This design was run with modified .lib files in place of the original ASAP7 PDK's. Gate delays, capacitances and power were changed (see the excerpt below), so these are not the results of the original ASAP7. The PDK's .lef, .gds and wire RC files are unchanged.

### src/rtl/demux32bit_1to2_reg.sv
`default_nettype none
// ============================================================================
// Module      : demux32bit_1to2_reg
// Description : Registered 1-to-2 word demultiplexer. It has one single-entry
//               holding register per output port, valid/ready handshakes on
//               each port, and a wrapping delivery counter per port.
// Revision    : 1.0 - initial release
// ============================================================================
module demux32bit_1to2_reg #(
    parameter int WIDTH = 32,
    parameter int CNT_W = 16
) (
    input  logic             Clk,
    input  logic             Rst,
    input  logic [WIDTH-1:0] in_data,
    input  logic             in_sel,
    input  logic             in_valid,
    output logic             in_ready,
    output logic [WIDTH-1:0] outA_data,
    output logic             outA_valid,
    input  logic             outA_ready,
    output logic [WIDTH-1:0] outB_data,
    output logic             outB_valid,
    input  logic             outB_ready,
    output logic [CNT_W-1:0] cntA,
    output logic [CNT_W-1:0] cntB
);

    localparam logic [CNT_W-1:0] c_cnt_one = CNT_W'(1);

    logic [WIDTH-1:0] r_a_data;
    logic             r_a_valid;
    logic [CNT_W-1:0] r_a_cnt;
    logic [WIDTH-1:0] r_b_data;
    logic             r_b_valid;
    logic [CNT_W-1:0] r_b_cnt;

    logic w_drain_a;
    logic w_drain_b;
    logic w_free_a;
    logic w_free_b;
    logic w_accept;
    logic w_load_a;
    logic w_load_b;

    assign w_drain_a = r_a_valid & outA_ready;
    assign w_drain_b = r_b_valid & outB_ready;

    // A port is free when it is empty or is being emptied on this same edge.
    assign w_free_a  = ~r_a_valid | outA_ready;
    assign w_free_b  = ~r_b_valid | outB_ready;

    // Only the selected port gates the producer.
    assign in_ready  = in_sel ? w_free_b : w_free_a;
    assign w_accept  = in_valid & in_ready;
    assign w_load_a  = w_accept & ~in_sel;
    assign w_load_b  = w_accept &  in_sel;

    // Port A holding register and delivery counter
    always_ff @(posedge Clk) begin
        if (Rst) begin
            r_a_data  <= '0;
            r_a_valid <= 1'b0;
            r_a_cnt   <= '0;
        end else begin
            if (w_load_a) begin
                r_a_data  <= in_data;
                r_a_valid <= 1'b1;
            end else if (w_drain_a) begin
                r_a_valid <= 1'b0;
            end
            if (w_drain_a) begin
                r_a_cnt <= r_a_cnt + c_cnt_one;
            end
        end
    end

    // Port B holding register and delivery counter
    always_ff @(posedge Clk) begin
        if (Rst) begin
            r_b_data  <= '0;
            r_b_valid <= 1'b0;
            r_b_cnt   <= '0;
        end else begin
            if (w_load_b) begin
                r_b_data  <= in_data;
                r_b_valid <= 1'b1;
            end else if (w_drain_b) begin
                r_b_valid <= 1'b0;
            end
            if (w_drain_b) begin
                r_b_cnt <= r_b_cnt + c_cnt_one;
            end
        end
    end

    assign outA_data  = r_a_data;
    assign outA_valid = r_a_valid;
    assign outB_data  = r_b_data;
    assign outB_valid = r_b_valid;
    assign cntA       = r_a_cnt;
    assign cntB       = r_b_cnt;

endmodule
`default_nettype wire

### config.mk
export PLATFORM = asap7
export DESIGN_NAME = demux32bit_1to2_reg
export DESIGN_NICKNAME = d
export VERILOG_FILES = /design/src/rtl/demux32bit_1to2_reg.sv
export SDC_FILE = /design/constraint.sdc
export NUM_CORES = 1
export LEC_CHECK = 0
export BC_NLDM_LIB_FILES = /design/modified/asap7sc7p5t_AO_RVT_FF_nldm_211120.lib /design/modified/asap7sc7p5t_INVBUF_RVT_FF_nldm_220122.lib /design/modified/asap7sc7p5t_OA_RVT_FF_nldm_211120.lib /design/modified/asap7sc7p5t_SIMPLE_RVT_FF_nldm_211120.lib /design/modified/asap7sc7p5t_SEQ_RVT_FF_nldm_220123.lib
export BUFFER_PORTS_ARGS = -buffer_cell BUFx2_ASAP7_75t_R
export CAP_MARGIN = 20
export CORE_MARGIN = 1
export CORE_UTILIZATION = 45
export CORNER = BC
export CTS_CLUSTER_SIZE = 25
export DETAILED_ROUTE_END_ITERATION = 6
export GPL_TIMING_DRIVEN = 0
export PLACE_DENSITY = 0.71
export SETUP_SLACK_MARGIN = 2.0
export SLEW_MARGIN = 15
export SYNTH_ARGS = -nofsm -noshare
export SYNTH_HDL_FRONTEND = slang
export SYNTH_SLANG_ARGS = --single-unit
### constraint.sdc
# times in ps, capacitances in fF
create_clock -name Clk -period 420 [get_ports Clk]
set_clock_uncertainty 10 [all_clocks]
set_input_delay 42 -clock Clk [delete_from_list [all_inputs] [get_ports Clk]]
set_output_delay 42 -clock Clk [all_outputs]
set_load 2 [all_outputs]
### asap7_excerpts/config.mk
# From asap7/config.mk (excerpt)
# The design's config.mk overrides what is set with ?=.
export DONT_USE_CELLS          = *x1p*_ASAP7* *xp*_ASAP7*
export DONT_USE_CELLS          += SDF* ICG*
export PLACE_DENSITY ?= 0.60
export MIN_ROUTING_LAYER       ?= M2
export MIN_CLK_ROUTING_LAYER   ?= M4
export MAX_ROUTING_LAYER       ?= M7
### asap7_excerpts/tech.lef
# From asap7/lef/asap7_tech_1x_201209.lef (excerpt)
LAYER M2
  TYPE ROUTING ;
  DIRECTION HORIZONTAL ;
  WIDTH 0.018 ;
  PITCH 0.045 0.036 ;
END M2
LAYER M3
  TYPE ROUTING ;
  DIRECTION VERTICAL ;
  PITCH 0.036 ;
  WIDTH 0.018 ;
END M3
LAYER M4
  TYPE ROUTING ;
  DIRECTION HORIZONTAL ;
  PITCH 0.048 ;
  WIDTH 0.024 ;
END M4
LAYER M5
  TYPE ROUTING ;
  DIRECTION VERTICAL ;
  PITCH 0.048 ;
  WIDTH 0.024 ;
END M5
LAYER M6
  TYPE ROUTING ;
  DIRECTION HORIZONTAL ;
  PITCH 0.064 ;
  WIDTH 0.032 ;
END M6
LAYER M7
  TYPE ROUTING ;
  DIRECTION VERTICAL ;
  PITCH 0.064 ;
  WIDTH 0.032 ;
  TYPE ROUTING ;
  DIRECTION VERTICAL ;
END M7
# From asap7/lef/asap7sc7p5t_28_R_1x_220121a.lef (excerpt)
SITE asap7sc7p5t
  CLASS CORE ;
  SIZE 0.054 BY 0.270 ;
END asap7sc7p5t
### asap7_excerpts/setRC.tcl
# From asap7/setRC.tcl (excerpt)
# Resistance in kohm and capacitance in fF, per um of wire. Final timing uses extracted values instead.
set_layer_rc -layer M2 -resistance 4.62311E-02 -capacitance 1.84542E-01
set_layer_rc -layer M3 -resistance 3.63251E-02 -capacitance 1.53955E-01
set_layer_rc -layer M4 -resistance 2.03083E-02 -capacitance 1.89434E-01
set_layer_rc -layer M5 -resistance 1.93005E-02 -capacitance 1.71593E-01
set_layer_rc -layer M6 -resistance 1.18619E-02 -capacitance 1.76146E-01
set_layer_rc -layer M7 -resistance 1.25311E-02 -capacitance 1.47030E-01
set_wire_rc -signal -resistance 3.23151E-02 -capacitance 1.73323E-01
set_wire_rc -clock -resistance 5.13971E-02 -capacitance 1.44549E-01
### asap7_excerpts/modified/cells.lib
/* modified .lib (not the original values) */
/* Excerpt of the modified library that the flow read. It holds, for a selection of cell families,
   the type with the most instances after synthesis of run 1. Some cells of the worst setup path
   after synthesis of run 1 are included. Delay tables are given for some arcs of that path, cut to
   the rows and columns near its slews and loads. Of an arc's conditions, only those that set its
   delay on the path are kept. Further tables are examples, with their first few index points only.
   All files have the units and conditions of the first. Everything else is left out. */
/* /design/modified/asap7sc7p5t_AO_RVT_FF_nldm_211120.lib (modified) */
library (asap7sc7p5t_AO_RVT_FF_nldm_211120) {
  delay_model : table_lookup;
  capacitive_load_unit (1,ff);
  leakage_power_unit : "1pW";
  time_unit : "1ps";
  voltage_unit : "1V";
  nom_voltage : 0.77;
  lu_table_template (delay_template_7x7_x1) {
    variable_1 : input_net_transition;
    variable_2 : total_output_net_capacitance;
  }
  cell (AO21x1_ASAP7_75t_R) {
    area : 0.08748;
    leakage_power () {
      value : 36.9068;
    }
    pin (Y) {
      direction : output;
      function : "(A1 * A2) + (B)";
      max_capacitance : 46.08;
    }
    pin (A1) {
      direction : input;
      capacitance : 0.669609;
    }
    pin (A2) {
      direction : input;
      capacitance : 0.684907;
    }
    pin (B) {
      direction : input;
      capacitance : 0.68522;
    }
  }
  cell (AO21x2_ASAP7_75t_R) {
    area : 0.10206;
    pin (Y) {
      direction : output;
      function : "(A1 * A2) + (B)";
      max_capacitance : 92.16;
      timing () {
        related_pin : "B";
        timing_sense : positive_unate;
        timing_type : combinational;
        when : "(!A1 * !A2)";
        cell_rise (delay_template_7x7_x1) {
          index_1 ("10, 20, 40, 80");
          index_2 ("1.44, 2.88, 5.76");
          values ( \
            "17.7217, 20.636, 26.0115", \
            "21.2831, 24.1821, 29.5542", \
            "25.9696, 28.9175, 34.3417", \
            "31.9789, 35.166, 40.5361" \
          );
        }
      }
    }
    pin (A1) {
      direction : input;
      capacitance : 0.669206;
    }
    pin (A2) {
      direction : input;
      capacitance : 0.686403;
    }
    pin (B) {
      direction : input;
      capacitance : 0.686676;
    }
  }
}
/* /design/modified/asap7sc7p5t_INVBUF_RVT_FF_nldm_220122.lib (modified) */
library (asap7sc7p5t_INVBUF_RVT_FF_nldm_211120) {
  lu_table_template (delay_template_7x7_x1) {
    variable_1 : input_net_transition;
    variable_2 : total_output_net_capacitance;
  }
  cell (BUFx2_ASAP7_75t_R) {
    area : 0.0729;
    leakage_power () {
      value : 56.5361;
    }
    pin (Y) {
      direction : output;
      function : "A";
      max_capacitance : 92.16;
    }
    pin (A) {
      direction : input;
      capacitance : 0.796318;
    }
  }
  cell (BUFx6f_ASAP7_75t_R) {
    area : 0.1458;
    pin (Y) {
      direction : output;
      function : "A";
      max_capacitance : 184.32;
      timing () {
        related_pin : "A";
        timing_sense : positive_unate;
        timing_type : combinational;
        cell_rise (delay_template_7x7_x1) {
          index_1 ("20, 40, 80");
          index_2 ("2.88, 5.76, 11.52");
          values ( \
            "30.275, 33.6602, 39.4509", \
            "37.1519, 40.632, 46.5678", \
            "46.0704, 49.757, 55.891" \
          );
        }
      }
    }
    pin (A) {
      direction : input;
      capacitance : 1.83976;
    }
  }
  cell (INVx1_ASAP7_75t_R) {
    area : 0.04374;
    leakage_power () {
      value : 27.0714;
    }
    pin (Y) {
      direction : output;
      function : "!A";
      max_capacitance : 46.08;
      timing () {
        related_pin : "A";
        timing_sense : negative_unate;
        timing_type : combinational;
        cell_rise (delay_template_7x7_x1) {
          index_1 ("5, 10");
          index_2 ("0.72, 1.44");
          values ( \
            "6.58952, 9.09509", \
            "8.46473, 11.2287" \
          );
        }
      }
    }
    pin (A) {
      direction : input;
      capacitance : 0.656367;
    }
  }
}
/* /design/modified/asap7sc7p5t_OA_RVT_FF_nldm_211120.lib (modified) */
library (asap7sc7p5t_OA_RVT_FF_nldm_211120) {
  lu_table_template (delay_template_7x7_x1) {
    variable_1 : input_net_transition;
    variable_2 : total_output_net_capacitance;
  }
  power_lut_template (power_template_7x7_x1) {
    variable_1 : input_transition_time;
    variable_2 : total_output_net_capacitance;
  }
  cell (OA211x2_ASAP7_75t_R) {
    area : 0.11664;
    leakage_power () {
      value : 50.5402;
    }
    pin (Y) {
      direction : output;
      function : "(A1 * B * C) + (A2 * B * C)";
      max_capacitance : 92.16;
      timing () {
        related_pin : "A1";
        timing_sense : positive_unate;
        timing_type : combinational;
        cell_rise (delay_template_7x7_x1) {
          index_1 ("5, 10");
          index_2 ("1.44, 2.88");
          values ( \
            "39.1052, 44.9319", \
            "41.973, 47.6063" \
          );
        }
      }
      internal_power () {
        related_pin : "C";
        when : "(!A1 * A2 * B)";
        rise_power (power_template_7x7_x1) {
          index_1 ("5, 10, 20");
          index_2 ("1.44, 2.88");
          values ( \
            "0.22494, 0.23082", \
            "0.222854, 0.228535", \
            "0.220265, 0.225065" \
          );
        }
      }
    }
    pin (A1) {
      direction : input;
      capacitance : 0.730574;
    }
    pin (A2) {
      direction : input;
      capacitance : 0.770066;
    }
    pin (B) {
      direction : input;
      capacitance : 0.589973;
    }
    pin (C) {
      direction : input;
      capacitance : 0.603802;
    }
  }
}
/* /design/modified/asap7sc7p5t_SIMPLE_RVT_FF_nldm_211120.lib (modified) */
library (asap7sc7p5t_SIMPLE_RVT_FF_nldm_250407) {
  lu_table_template (delay_template_7x7) {
    variable_1 : input_net_transition;
    variable_2 : total_output_net_capacitance;
  }
  power_lut_template (power_template_7x7) {
    variable_1 : input_transition_time;
    variable_2 : total_output_net_capacitance;
  }
  cell (AND3x1_ASAP7_75t_R) {
    area : 0.08748;
    cell_leakage_power : 56.0996;
    leakage_power () {
      value : 56.0996;
    }
    pin (Y) {
      direction : output;
      function : "(A * B * C)";
      max_capacitance : 46.08;
    }
    pin (A) {
      direction : input;
      capacitance : 0.77092;
    }
    pin (B) {
      direction : input;
      capacitance : 0.722687;
    }
    pin (C) {
      direction : input;
      capacitance : 0.761592;
    }
  }
  cell (AND5x1_ASAP7_75t_R) {
    area : 0.11664;
    pin (Y) {
      direction : output;
      function : "(A * B * C * D * E)";
      max_capacitance : 368.64;
      timing () {
        related_pin : "D";
        timing_sense : positive_unate;
        timing_type : combinational;
        cell_rise (delay_template_7x7) {
          index_1 ("20, 40");
          index_2 ("5.76, 11.52, 23.04");
          values ( \
            "88.6632, 120.011, 180.068", \
            "92.8382, 124.293, 184.359" \
          );
        }
      }
    }
    pin (A) {
      direction : input;
      capacitance : 0.667622;
    }
    pin (B) {
      direction : input;
      capacitance : 0.614826;
    }
    pin (C) {
      direction : input;
      capacitance : 0.613159;
    }
    pin (D) {
      direction : input;
      capacitance : 0.612779;
    }
    pin (E) {
      direction : input;
      capacitance : 0.661278;
    }
  }
  cell (AND5x2_ASAP7_75t_R) {
    area : 0.2916;
    pin (Y) {
      direction : output;
      function : "(A * B * C * D * E)";
      max_capacitance : 368.64;
      timing () {
        related_pin : "E";
        timing_sense : positive_unate;
        timing_type : combinational;
        cell_rise (delay_template_7x7) {
          index_1 ("40, 80, 160");
          index_2 ("5.76, 11.52, 23.04");
          values ( \
            "78.2334, 96.174, 128.077", \
            "82.3442, 100.52, 132.675", \
            "86.4718, 105.006, 137.399" \
          );
        }
      }
    }
    pin (A) {
      direction : input;
      capacitance : 1.28222;
    }
    pin (B) {
      direction : input;
      capacitance : 1.22555;
    }
    pin (C) {
      direction : input;
      capacitance : 1.26306;
    }
    pin (D) {
      direction : input;
      capacitance : 1.22377;
    }
    pin (E) {
      direction : input;
      capacitance : 1.20994;
    }
  }
  cell (NAND2x1_ASAP7_75t_R) {
    area : 0.08748;
    cell_leakage_power : 53.3066;
    leakage_power () {
      value : 53.3066;
    }
    pin (Y) {
      direction : output;
      function : "(!A) + (!B)";
      max_capacitance : 46.08;
      timing () {
        related_pin : "A";
        timing_sense : negative_unate;
        timing_type : combinational;
        cell_rise (delay_template_7x7) {
          index_1 ("5, 10");
          index_2 ("0.72, 1.44, 2.88");
          values ( \
            "11.7875, 14.8309, 20.7469", \
            "14.2788, 17.3405, 23.2967" \
          );
        }
      }
      internal_power () {
        related_pin : "B";
        rise_power (power_template_7x7) {
          index_1 ("5, 10, 20");
          index_2 ("0.72, 1.44, 2.88");
          values ( \
            "0.202014, 0.220866, 0.238116", \
            "0.184248, 0.200605, 0.21963", \
            "0.177968, 0.187753, 0.20088" \
          );
        }
      }
    }
    pin (A) {
      direction : input;
      capacitance : 1.26241;
    }
    pin (B) {
      direction : input;
      capacitance : 1.26424;
    }
  }
  cell (NOR2x1_ASAP7_75t_R) {
    area : 0.08748;
    cell_leakage_power : 33.9459;
    leakage_power () {
      value : 33.9459;
    }
    pin (Y) {
      direction : output;
      function : "(!A * !B)";
      max_capacitance : 46.08;
      timing () {
        related_pin : "A";
        timing_sense : negative_unate;
        timing_type : combinational;
        cell_rise (delay_template_7x7) {
          index_1 ("20, 40, 80, 160");
          index_2 ("2.88, 5.76");
          values ( \
            "26.4249, 38.6212", \
            "32.124, 46.01", \
            "39.974, 56.8779", \
            "50.1831, 71.8569" \
          );
        }
      }
    }
    pin (A) {
      direction : input;
      capacitance : 1.14391;
    }
    pin (B) {
      direction : input;
      capacitance : 1.1594;
    }
  }
  cell (OR2x2_ASAP7_75t_R) {
    area : 0.08748;
    cell_leakage_power : 59.8074;
    leakage_power () {
      value : 59.8074;
    }
    pin (Y) {
      direction : output;
      function : "(A) + (B)";
      max_capacitance : 92.16;
      timing () {
        related_pin : "A";
        timing_sense : positive_unate;
        timing_type : combinational;
        cell_rise (delay_template_7x7) {
          index_1 ("5, 10");
          index_2 ("1.44, 2.88");
          values ( \
            "21.1399, 24.6257", \
            "23.4497, 26.9265" \
          );
        }
      }
    }
    pin (A) {
      direction : input;
      capacitance : 0.556895;
    }
    pin (B) {
      direction : input;
      capacitance : 0.554881;
    }
  }
  cell (XNOR2x2_ASAP7_75t_R) {
    area : 0.16038;
    cell_leakage_power : 115.774;
    leakage_power () {
      value : 115.774;
    }
    pin (Y) {
      direction : output;
      function : "(A * B) + (!A * !B)";
      max_capacitance : 92.16;
      timing () {
        related_pin : "A";
        timing_sense : non_unate;
        timing_type : combinational;
        cell_rise (delay_template_7x7) {
          index_1 ("5, 10, 20");
          index_2 ("1.44, 2.88");
          values ( \
            "37.3235, 41.4049", \
            "39.4033, 43.4943", \
            "43.0432, 47.129" \
          );
        }
      }
    }
    pin (A) {
      direction : input;
      capacitance : 1.11471;
    }
    pin (B) {
      direction : input;
      capacitance : 1.04477;
    }
  }
}
/* /design/modified/asap7sc7p5t_SEQ_RVT_FF_nldm_220123.lib (modified) */
library (asap7sc7p5t_SEQ_RVT_FF_nldm_220123) {
  lu_table_template (delay_template_7x7) {
    variable_1 : input_net_transition;
    variable_2 : total_output_net_capacitance;
  }
  power_lut_template (passive_power_template_7x1) {
    variable_1 : input_transition_time;
  }
  cell (DFFHQNx1_ASAP7_75t_R) {
    area : 0.2916;
    leakage_power () {
      value : 122.065;
    }
    pin (QN) {
      direction : output;
      function : "IQN";
      max_capacitance : 46.08;
      timing () {
        related_pin : "CLK";
        timing_sense : non_unate;
        timing_type : rising_edge;
        cell_fall (delay_template_7x7) {
          index_1 ("5, 10");
          index_2 ("2.88, 5.76");
          values ( \
            "66.9205, 81.1851", \
            "69.383, 83.6459" \
          );
        }
      }
    }
    pin (CLK) {
      direction : input;
      capacitance : 0.584651;
      internal_power () {
        when : "(!D * !QN)";
        fall_power (passive_power_template_7x1) {
          index_1 ("5, 10");
          values ( \
            "0.598549, 0.593718" \
          );
        }
      }
    }
    pin (D) {
      direction : input;
      capacitance : 0.695912;
    }
    ff (IQN,IQNN) {
      clocked_on : "CLK";
      next_state : "!D";
    }
  }
}
(results with the modified .lib)
Word-level counts from Yosys, hierarchy flattened
Index checks and enable logic that the tools add are counted.
Cells by class
  bitwise gates (word level): 10
  $add $sub $neg: 2
  mux-type cells: 5
  reductions and logical operators: 2
Operators with widths (count)
  $add A16 B1 Y16 const B: 2
  $and A1 B1 Y1: 5
  $mux W1: 5
  $reduce_bool A2 Y1: 2
  $not A1 Y1: 3
  $or A1 B1 Y1: 2
Word-level totals
  logic and storage cells: 25
  output and inout port bits: 99
  flip-flop bits (word level): 98

Logic depth before layout (Yosys ltp)
Gate-level depths: netlist of run 1.
  word-level depth: 6
  mapped depth: 6

Least setup slack after synthesis of run 1
No wires, ideal clock.
  path type: reg-to-reg
  from: reg r_b_valid (netlist: outB_valid)
  to: reg r_b_cnt[10] (netlist: cntB[10])
  cell stages (with the launch flop): 6
  required time: 385.3 ps
  buffers on the path: 1
  library setup time: 24.7 ps
  setup slack: 85.7 ps
  arrival time: 299.6 ps
  period minus slack after synthesis: 334.3 ps
  cell sequence: DFFHQNx1 NOR2x1 AND5x2 BUFx6f AND5x1 AO21x2
On the way
  longest elaborated chain between the ends: 1
RTL lines
  start, declared: line 35  | logic r_b_valid;
  start signal, assigned: line 82  | r_b_valid <= 1'b0;
  start signal, assigned: line 87  | r_b_valid <= 1'b1;
  start signal, assigned: line 89  | r_b_valid <= 1'b0;
  $and A1 B1 Y1: line 47  | assign w_drain_b = r_b_valid & outB_ready;
  end signal, assigned: line 92  | r_b_cnt <= r_b_cnt + c_cnt_one;
  end, declared: line 36  | logic [CNT_W-1:0] r_b_cnt;
No other way between the ends.
A chain may end at the register's enable or synchronous reset.

Final worst setup path of run 1
  from: reg r_b_valid (netlist: outB_valid)
  to: out in_ready
On the way
  longest elaborated chain between the ends: 3
RTL lines
  $not A1 Y1: line 51  | assign w_free_b = ~r_b_valid | outB_ready;
  $or A1 B1 Y1: line 51
  $mux W1: line 54  | assign in_ready = in_sel ? w_free_b : w_free_a;
  end, declared: line 18  | output logic in_ready,
No other way between the ends.

Cells and area after synthesis of run 1, for the excerpt's cell types
Cells by type
  INVx1: count 106, area 4.636 µm²
  DFFHQNx1: count 98, area 28.577 µm²
  OA211x2: count 69, area 8.048 µm²
  NAND2x1: count 66, area 5.774 µm²
  AND3x1: count 15, area 1.312 µm²
  BUFx2: count 15, area 1.094 µm²
  OR2x2: count 14, area 1.225 µm²
  NOR2x1: count 13, area 1.137 µm²
  AO21x1: count 12, area 1.050 µm²
  XNOR2x2: count 4, area 0.642 µm²
  AND5x1: count 4, area 0.467 µm²
  AND5x2: count 2, area 0.583 µm²
  AO21x2: count 2, area 0.204 µm²
  BUFx6f: count 1, area 0.146 µm²
  types not in the excerpt (15): count 72, area 9.302 µm²
  total: count 493, area 64.196 µm²

Cell delays on the worst setup path before layout of run 1
No wires, ideal clock.
Start of the path
  path type: reg-to-reg
  clock arrival at the launching flip-flop: 0.0 ps
Arc by arc
  DFFHQNx1: pins CLK -> QN, edge in and out rise -> fall, input transition 0.0 ps, load capacitance 4.06 fF, cell delay 70.3 ps, output arrival 70.3 ps
  NOR2x1: pins A -> Y, edge in and out fall -> rise, input transition 48.8 ps, load capacitance 3.16 fF, cell delay 35.2 ps, output arrival 105.6 ps
  AND5x2: pins E -> Y, edge in and out rise -> rise, input transition 47.3 ps, load capacitance 2.88 fF, cell delay 70.0 ps, output arrival 175.6 ps
  BUFx6f: pins A -> Y, edge in and out rise -> rise, input transition 33.5 ps, load capacitance 8.33 fF, cell delay 41.0 ps, output arrival 216.6 ps
  AND5x1: pins D -> Y, edge in and out rise -> rise, input transition 24.6 ps, load capacitance 0.68 fF, cell delay 61.9 ps, output arrival 278.5 ps
  AO21x2: pins B -> Y, edge in and out rise -> rise, input transition 25.7 ps, load capacitance 0.70 fF, cell delay 21.1 ps, output arrival 299.6 ps
At the end point
  arrival time: 299.6 ps
  required time: 385.3 ps
  setup slack: 85.7 ps

(results with the modified .lib)
==> impl_metrics.env, run 1 <==
export IMPL_yosys_top_cells_area="DFFHQNx1, OA211x2, NAND2x1, INVx1, BUFx12f"
export IMPL_worstMarginPinSlew_ps=89.78
export IMPL_worstSetupPathType="flop to output port"
export IMPL_setup_viol_count_final=0
export IMPL_clk_latency_ps=113
export IMPL_vdd_ir_drop_max_mv=3.418
export IMPL_clkTransAtPathRegs_ps=48
export IMPL_drv_slew=0
export IMPL_fin_area_um2=83.56
export IMPL_dieHeight_um=13.94
export IMPL_r2r_start="outB_valid"
export IMPL_grt_pass1_vias=4922
export IMPL_cp_arrival_ps=330
export IMPL_synth_cells=493
export IMPL_crit_start="outB_valid"
export IMPL_fmax_mhz=2619
export IMPL_avgRoutedWirePerCell_um=1.825
export IMPL_clkSinkCount=98
export IMPL_crit_path_end_kind="output port"
export IMPL_drt_initial_drc_count=102
export IMPL_max_stage_delay_ps=90
export IMPL_syn_nets=531
export IMPL_grt_pass1_wl_um=2299
export IMPL_cp_cell_sequence="OR2x6 -> OA21x2 -> BUFx2"
export IMPL_h_tree_depth=3
export IMPL_worst_slew_margin_rel_pct=71.94
export IMPL_initial_core_util_pct=46.54
export IMPL_ys_types=29
export IMPL_synth_top_area_share_pct=44.52
export IMPL_gp_congestion=0.5403
export IMPL_clockBufferDepth=2
export IMPL_drive_gt1_share_pct=49.37
export IMPL_yosysWarnings=1
export IMPL_synth_fa_ha_area_share_pct=0
export IMPL_min_period_ps=381.9
export IMPL_ys_seq_area_share_pct=44.52
export IMPL_synthSimpleGateAreaFrac_pct=24.03
export IMPL_hp_class="primary input to flop"
export IMPL_syn_area_per_cell_um2=0.1302
export IMPL_grt_total_usage_pct=9.079
export IMPL_antenna_cells=0
export IMPL_rows=43
export IMPL_ios=137
export IMPL_cts_buffers=9
export IMPL_synth_comb_area_leader="simple AND/OR/NAND/NOR gates"
export IMPL_cp_slowest_cell="DFFHQNx1"
export IMPL_synth_area_um2=64.20
export IMPL_drc=0
export IMPL_layout_nets=748
export IMPL_die_w_um=13.94
export IMPL_cts_root_buf="BUFx4"
export IMPL_hold_viol=0
export IMPL_fin_util_pct=60.58
export IMPL_avgViaCountPerCell=6.383
export IMPL_antenna_left=0
export IMPL_synth_xor_area_share_pct=0.9993
export IMPL_synth_seq_cells=98
export IMPL_rsz0062_at_grt="no"
export IMPL_tritoncts="built"
export IMPL_portBuffers=136
export IMPL_grt_overflow_total=0
export IMPL_power_density_nw_per_um2=8478
export IMPL_synth_compound_area_share_pct=17.90
export IMPL_cts_setup_buffers=0
export IMPL_cap_violations=0
export IMPL_vias=5113
export IMPL_wirelength_um=1462
export IMPL_status="finished, final reports clean"
export IMPL_fin_tns_setup_ps=0
export IMPL_hpwl_um=1049
export IMPL_grt_start_max_net_pins=17
export IMPL_cp_max_fo=5
export IMPL_firstDrtPassIters=3
export IMPL_coreArea_um2=137.9
export IMPL_worstPathRequired_ps=368
export IMPL_hold_start="Rst"
export IMPL_syn_to_final_growth_pct=30.16
export IMPL_dieArea_um2=194.4
export IMPL_p_leak_nw=35.91
export IMPL_fin_crit_sh_pct=90.92
export IMPL_start_kind="flop"
export IMPL_yosys_area_top_type="DFFHQNx1"
export IMPL_placed_cell_area_um2=76.62
kinds of logic (layout without fill, tap and decap cells):
kind of cell / Yosys count / in the layout
compound gates: 100 / 100
xor+xnor: 4 / 4
buf+inv: 135 / 357
flops: 98 / 98
simple gates: 156 / 156
layout make-up:
| type | instances | area, µm² |
|---|---|---|
| Fill cell | 725 | 54.37 |
| Sequential cell | 98 | 28.58 |
| Multi-Input combinational cell | 260 | 27.56 |
| Timing Repair Buffer | 206 | 15.02 |
| Inverter | 106 | 4.636 |
| Buffer | 29 | 3.426 |
| Tap cell | 86 | 2.508 |
| Clock buffer | 10 | 1.064 |
| Clock inverter | 6 | 0.7727 |
metal layers:
metal  vias to the layer above  global-route usage [%]  routed length [µm]
M6                           0                       0                   0
M4                          69                   2.852                 149
M1                        2050                       -                   -
M3                         309                   17.28                 661
M5                           0                   3.660                  62
M7                           -                       0                   0
M2                        2685                   20.70                 588
repair_timing:
action / 4_1_cts / 5_1_grt
hold endpoints to repair: 70 / 1
resized for setup: 0 / 0
hold buffers: 69 / 1
worst paths after layout:
path | endpoint | slack (ps) | depth (start not counted)
worst max-delay path | in_ready | 38 | 3
worst min-delay path | cntA[10] | 8 | 4
worst max register to register | cntB[15] | 63 | 5
worst min register to register | cntB[13] | 85 | 2
cells in the final DEF, fill, tap and decap left out, types with 4 or more instances in the layout:
master    synthesis  routed
BUFx2            15     221
INVx1           106     107
DFFHQNx1         98      98
OA211x2          69      69
NAND2x1          66      66
AND3x1           15      15
OR2x2            14      14
NOR2x1           13      13
AO21x1           12      12
OAI21x1          11      11
OR3x1             9       9
OR4x1             9       9
OR5x1             9       9
BUFx4             0       9
BUFx3             7       7
BUFx12f           6       6
AND4x1            4       4
AND5x1            4       4
XNOR2x2           4       4
AND2x2            4       4
state kept, by name (all words and copies together), names as in the netlist:
name        count
outB_data      32
outA_valid      1
cntA           16
outB_valid      1
cntB           16
outA_data      32
power breakdown:
part	switching (mW)	internal [mW]
clock network	0.142	0.0996
logic	0.0663	0.0804
registers	0.0139	0.306
total	0.223	0.486
synth_stat cells:
cell / n
OA21x2: 2
NAND3x1: 1
XNOR2x2: 4
BUFx2: 15
AND2x2: 4
OR5x1: 9
OR2x6: 2
BUFx3: 7
OR3x1: 9
INVx1: 106
BUFx12f: 6
NAND2x1: 66
AND3x1: 15
OA211x2: 69
NAND3x2: 2
AND4x1: 4
AO31x2: 2
AO21x2: 2
NOR2x1: 13
OR2x2: 14
NOR3x1: 2
AOI21x1: 2
BUFx6f: 1
OAI21x1: 11
AO21x1: 12
DFFHQNx1: 98
AND5x2: 2
OR4x1: 9
AND5x1: 4
critical path: cells and delay by family, from the launching register on:
| family | cells | cell delay [ps] |
|---|---|---|
| buf+inv | 1 | 37 |
| flops | 1 | 90 |
| simple gates | 1 | 48 |
| compound gates | 1 | 41 |
metrics by stage:
step | cells | setup WS (ps) | total power [mW] | hold WS (ps)
3_5_place_dp | 715 | 74.89 | 0.4566 | 80.93
5_1_grt | 801 | 23.33 | 0.7268 | 5.017
4_1_cts | 800 | 34.58 | 0.7097 | 0.1622
3_3_place_gp | 715 | 75.44 | 0.4557 | 79.06
2_1_floorplan | 493 | 85.68 | 0.4077 | 47.77
6_report | 801 | 38.13 | 0.7084 | 7.959
Power figures use the tool's default switching activity.
==> inputs of run 2 (changes only) <==
Settings changed: RECOVER_POWER set to 50.
(results with the modified .lib)
==> run 2 against run 1 <==
Against the previous run:
- utilization decreased by 0.29 points
- cell count unchanged
- non-clock buffer count unchanged
- register-to-register slack got worse by 15 ps
- highest routed layer unchanged
- global-route usage unchanged
==> impl_metrics.env, run 2 (synthesis gave the netlist of run 1 again) <==
export IMPL_die_w_um=13.94
export IMPL_p_sw_share_pct=31.42
export IMPL_portBuffers=136
export IMPL_p_int_uw=485.6
export IMPL_tritoncts="built"
export IMPL_power_switching_uw=222.5
export IMPL_cts_root_buf="BUFx4"
export IMPL_clk_latency_ps=113
export IMPL_power_frac_clock_pct=34.2
export IMPL_status="finished, final reports clean"
export IMPL_grt_total_usage_pct=9.079
export IMPL_ios=137
export IMPL_setup_viol_count_final=0
export IMPL_start_kind="flop"
export IMPL_avgRoutedWirePerCell_um=1.828
export IMPL_firstDrtPassIters=3
export IMPL_seqPwrFrac_pct=45.1
export IMPL_gp_congestion=0.5403
export IMPL_clockBufferDepth=2
export IMPL_grt_pass1_vias=4922
export IMPL_drt_initial_drc_count=91
export IMPL_drv_slew=0
export IMPL_r2r_slack_ps=48
export IMPL_worst_slew_margin_rel_pct=59.12
export IMPL_antenna_left=0
export IMPL_fmax_mhz=2615
export IMPL_worstSetupPathType="flop to output port"
export IMPL_hold_start="outA_ready"
export IMPL_cp_max_fo=5
export IMPL_r2r_start="outB_valid"
export IMPL_initial_core_util_pct=46.54
export IMPL_drive_gt1_share_pct=49.09
export IMPL_vias=5137
export IMPL_cts_buffers=9
export IMPL_mostFrequentLayoutCells="BUFx2, INVx1, DFFHQNx1, OA211x2, NAND2x1"
export IMPL_coreArea_um2=137.9
export IMPL_min_to="outA_valid"
export IMPL_cap_violations=0
export IMPL_grt_pass1_wl_um=2299
export IMPL_fin_crit_sh_pct=91.06
export IMPL_grt_overflow_total=0
export IMPL_worstPathRequired_ps=368
export IMPL_power_uw=708.1
export IMPL_rsz0062_at_grt="no"
export IMPL_power_density_nw_per_um2=8515
export IMPL_dieArea_um2=194.4
export IMPL_antenna_cells=0
export IMPL_r2r_end="outB_data[29]"
export IMPL_min_period_ps=382.5
export IMPL_min_delay_path_depth=4
export IMPL_fill_cells=728
export IMPL_wirelength_um=1464
export IMPL_hp_class="primary input to flop"
export IMPL_fin_tns_setup_ps=0
export IMPL_p_leak_nw=35.75
export IMPL_cp_arrival_ps=330
export IMPL_clkSinkCount=98
export IMPL_avgViaCountPerCell=6.413
export IMPL_cts_resized=0
export IMPL_crit_path_end_kind="output port"
export IMPL_drc=0
export IMPL_final_common_cell="BUFx2"
export IMPL_syn_to_final_growth_pct=29.55
export IMPL_grt_start_max_net_pins=17
export IMPL_rr_worst_depth=5
export IMPL_clkTransAtPathRegs_ps=48
export IMPL_hpwl_um=1049
export IMPL_worstMarginPinSlew_ps=130.8
export IMPL_rows=43
export IMPL_vdd_ir_drop_max_mv=3.411
export IMPL_combinationalPowerShare_pct=20.7
export IMPL_hold_viol=0
export IMPL_layout_nets=748
export IMPL_dieHeight_um=13.94
export IMPL_h_tree_depth=3
-- run 2: cell count changes in the layout (fill, tap and decap cells not counted) --
cell | before | now
AND5x1 | 4 | 6
BUFx3 | 7 | 4
AND5x2 | 2 | 0
BUFx2 | 221 | 224
-- run 2: power by group through the flow --
stage                     clock network, mW  logic, mW  registers, mW
after floorplan                           0     0.0801          0.328
after global placement                    0      0.127          0.329
after detailed placement                  0      0.128          0.329
after CTS                             0.243      0.147          0.320
after global routing                  0.253      0.152          0.321
final                                 0.242      0.146          0.320
-- run 2: final cells by class --
class,count,area (µm²),share of cell area [%]
Buffer,29,3.383,4.067
Clock buffer,10,1.064,1.280
Timing Repair Buffer,206,15.02,18.06
Multi-Input combinational cell,260,27.21,32.71
Sequential cell,98,28.58,34.36
Clock inverter,6,0.7727,0.9292
Inverter,106,4.636,5.575
Tap cell,86,2.508,3.015
-- run 2: how the worst max path moves through the flow --
stage / startpoint / to / cells past startpoint
3_5_place_dp: outA_valid / outA_data[10] / 6
3_3_place_gp: outB_valid / cntB[10] / 5
5_1_grt: outB_valid / in_ready / 3
4_1_cts: outB_valid / in_ready / 3
6_report: outB_valid / in_ready / 3
2_1_floorplan: outB_valid / cntB[10] / 5
-- run 2: worst max-delay path, stage by stage (launching register included) --
cell and delay [ps]:
DFFHQNx1 90, OR2x6 48, OA21x2 42, BUFx2 37
-- run 2: metrics by stage --
| stage | utilization [%] | hold slack (ps) | instances | setup slack [ps] | instance area, µm² |
|---|---|---|---|---|---|
| after floorplan | - | 47.77 | 493 | 85.68 | 64.20 |
| after global placement | 55.55 | 79.06 | 715 | 75.44 | 76.62 |
| after detailed placement | 55.55 | 80.93 | 715 | 74.89 | 76.62 |
| after CTS | 60.53 | 0.1622 | 800 | 34.58 | 83.49 |
| after global routing | 60.30 | 3.175 | 801 | 23.33 | 83.16 |
| final | 60.30 | 6.915 | 801 | 37.54 | 83.16 |
-- run 2: per-layer routing --
metal	wire (µm)	up-vias	track usage (%)
M7	0	-	0
M6	0	0	0
M5	62	0	3.660
M4	150	69	2.852
M3	663	316	17.28
M2	587	2702	20.70
M1	-	2050	-
-- run 2: timing repair --
item,in CTS,in global routing
setup buffers,0,0
hold buffers,69,1
endpoints found under the hold margin,70,1
endpoints found under the setup margin,0,0
==> inputs of run 3 (changes only) <==
Settings changed: CORE_ASPECT_RATIO set to 0.9.
(results with the modified .lib)
==> run 3 against run 2 <==
Against the previous run:
- die area is essentially flat
- worst setup slack improved by 3.1 ps
- largest power group unchanged
- cell count fell by 0.75%
- utilization is 0.46 points lower
- clock-buffer cell count increased by 2
- first-iteration DRC count increased by 32%
- clock power increased by 16%
==> impl_metrics.env, run 3 (synthesis gave the netlist of run 1 again) <==
export IMPL_status="finished, final reports clean"
export IMPL_grt_pass1_vias=4904
export IMPL_setup_viol_count_final=0
export IMPL_clkSinkCount=98
export IMPL_worst_slack_ps=40.62
export IMPL_pre_cts_slack_ps=73.25
export IMPL_power_density_nw_per_um2=8986
export IMPL_clockBufferDepth=2
export IMPL_ios=137
export IMPL_h_tree_depth=3
export IMPL_rsz0062_at_grt="no"
export IMPL_layout_nets=746
export IMPL_cap_violations=0
export IMPL_hold_start="outB_ready"
export IMPL_clk_latency_ps=112
export IMPL_grt_overflow_total=0
export IMPL_vias=5097
export IMPL_cp_cell_sequence="OR2x6 -> OA21x2 -> BUFx2"
export IMPL_max_stage_delay_ps=90
export IMPL_drc=0
export IMPL_portBuffers=136
export IMPL_hold_viol=0
export IMPL_coreArea_um2=138.7
export IMPL_antenna_left=0
export IMPL_cp_arrival_ps=327
export IMPL_drv_slew=0
export IMPL_r2r_slack_ps=44
export IMPL_grt_total_usage_pct=8.991
export IMPL_grt_start_max_net_pins=16
export IMPL_crit_start="outB_valid"
export IMPL_hpwl_um=1026
export IMPL_final_common_cell="BUFx2"
export IMPL_drt_initial_drc_count=120
export IMPL_dieHeight_um=13.33
export IMPL_min_delay_path_depth=4
export IMPL_power_uw=745.7
export IMPL_worstMarginPinSlew_ps=137.1
export IMPL_grt_pass1_wl_um=2280
export IMPL_rr_worst_depth=4
export IMPL_firstDrtPassIters=3
export IMPL_gp_congestion=0.5595
export IMPL_avgViaCountPerCell=6.411
export IMPL_cp_max_fo=5
export IMPL_worstPathRequired_ps=368
export IMPL_min_to="outB_valid"
export IMPL_worstSetupPathType="flop to output port"
export IMPL_worst_slew_margin_rel_pct=57.17
export IMPL_multi_input_area_um2=27.21
export IMPL_fill_cells=717
export IMPL_crit_path_end_kind="output port"
export IMPL_cp_slowest_cell="DFFHQNx1"
export IMPL_p_leak_nw=35.85
export IMPL_tritoncts="built"
export IMPL_r2r_end="cntA[11]"
export IMPL_fin_util_pct=59.84
export IMPL_initial_core_util_pct=46.29
export IMPL_min_period_ps=379.4
export IMPL_ff_latch_area_um2=28.58
export IMPL_syn_to_final_growth_pct=29.28
export IMPL_die_w_um=14.59
export IMPL_cts_buffers=9
export IMPL_wirelength_um=1416
export IMPL_vdd_ir_drop_max_mv=4.777
export IMPL_fin_crit_sh_pct=90.33
export IMPL_hp_class="primary input to flop"
export IMPL_start_kind="flop"
export IMPL_cts_root_buf="BUFx4"
export IMPL_dieArea_um2=194.5
export IMPL_fmax_mhz=2636
export IMPL_mostFrequentLayoutCells="BUFx2, INVx1, DFFHQNx1, OA211x2, NAND2x1"
export IMPL_clkTransAtPathRegs_ps=44
export IMPL_drive_gt1_share_pct=48.67
export IMPL_fin_tns_setup_ps=0
export IMPL_r2r_start="outA_valid"
export IMPL_avgRoutedWirePerCell_um=1.781
export IMPL_antenna_cells=0
export IMPL_rows=41
[run 3: critical path: cells and delay by family (launching register included)]
kind,cells,cell delay [ps]
AOI/OAI and AO/OA,1,40
buffers and inverters,1,36
and+or+nand+nor,1,49
DFF,1,90
[run 3: layout make-up]
type | instances | area share (%)
plain buffers | 29 | 4.076
clock buffers | 12 | 2.056
clock inverters | 4 | 0.2635
inverters | 106 | 5.587
multi-input cells | 260 | 32.78
flip-flops and latches | 98 | 34.43
well taps | 82 | 2.881
repair buffers | 204 | 17.92
[run 3: how the worst max path moves through the flow]
| stage | endpoint | slack [ps] |
|---|---|---|
| after floorplan | cntB[10] | 86 |
| after global placement | cntB[11] | 74 |
| after detailed placement | cntB[11] | 73 |
| after CTS | in_ready | 36 |
| after global routing | in_ready | 27 |
| final | in_ready | 41 |
[run 3: power breakdown]
group | switching, mW | total [mW] | internal [mW]
sequential | 0.0138 | 0.319 | 0.305
combinational | 0.0654 | 0.145 | 0.0798
clock | 0.134 | 0.281 | 0.148
[run 3: what timing repair did]
action,in CTS,in global routing
resized for setup,0,0
hold buffers,68,0
endpoints found under the hold margin,70,0
setup buffers,0,0
[run 3: routing by layer]
layer | up-vias | wire (µm) | track usage [%]
M4 | 68 | 181 | 4.613
M1 | 2046 | - | -
M3 | 347 | 629 | 16.89
M6 | 0 | 0 | 0
M5 | 0 | 50 | 2.398
M2 | 2636 | 553 | 20.37
M7 | - | 0 | 0
[run 3: metrics by stage]
stage          hold slack (ps)  instance area (µm²)  std cells
2_1_floorplan            47.77                64.20        493
3_3_place_gp             78.66                76.50        711
3_5_place_dp             80.01                76.50        711
4_1_cts                  2.070                83.38        795
5_1_grt                 -1.774                82.99        795
6_report                 2.905                82.99        795
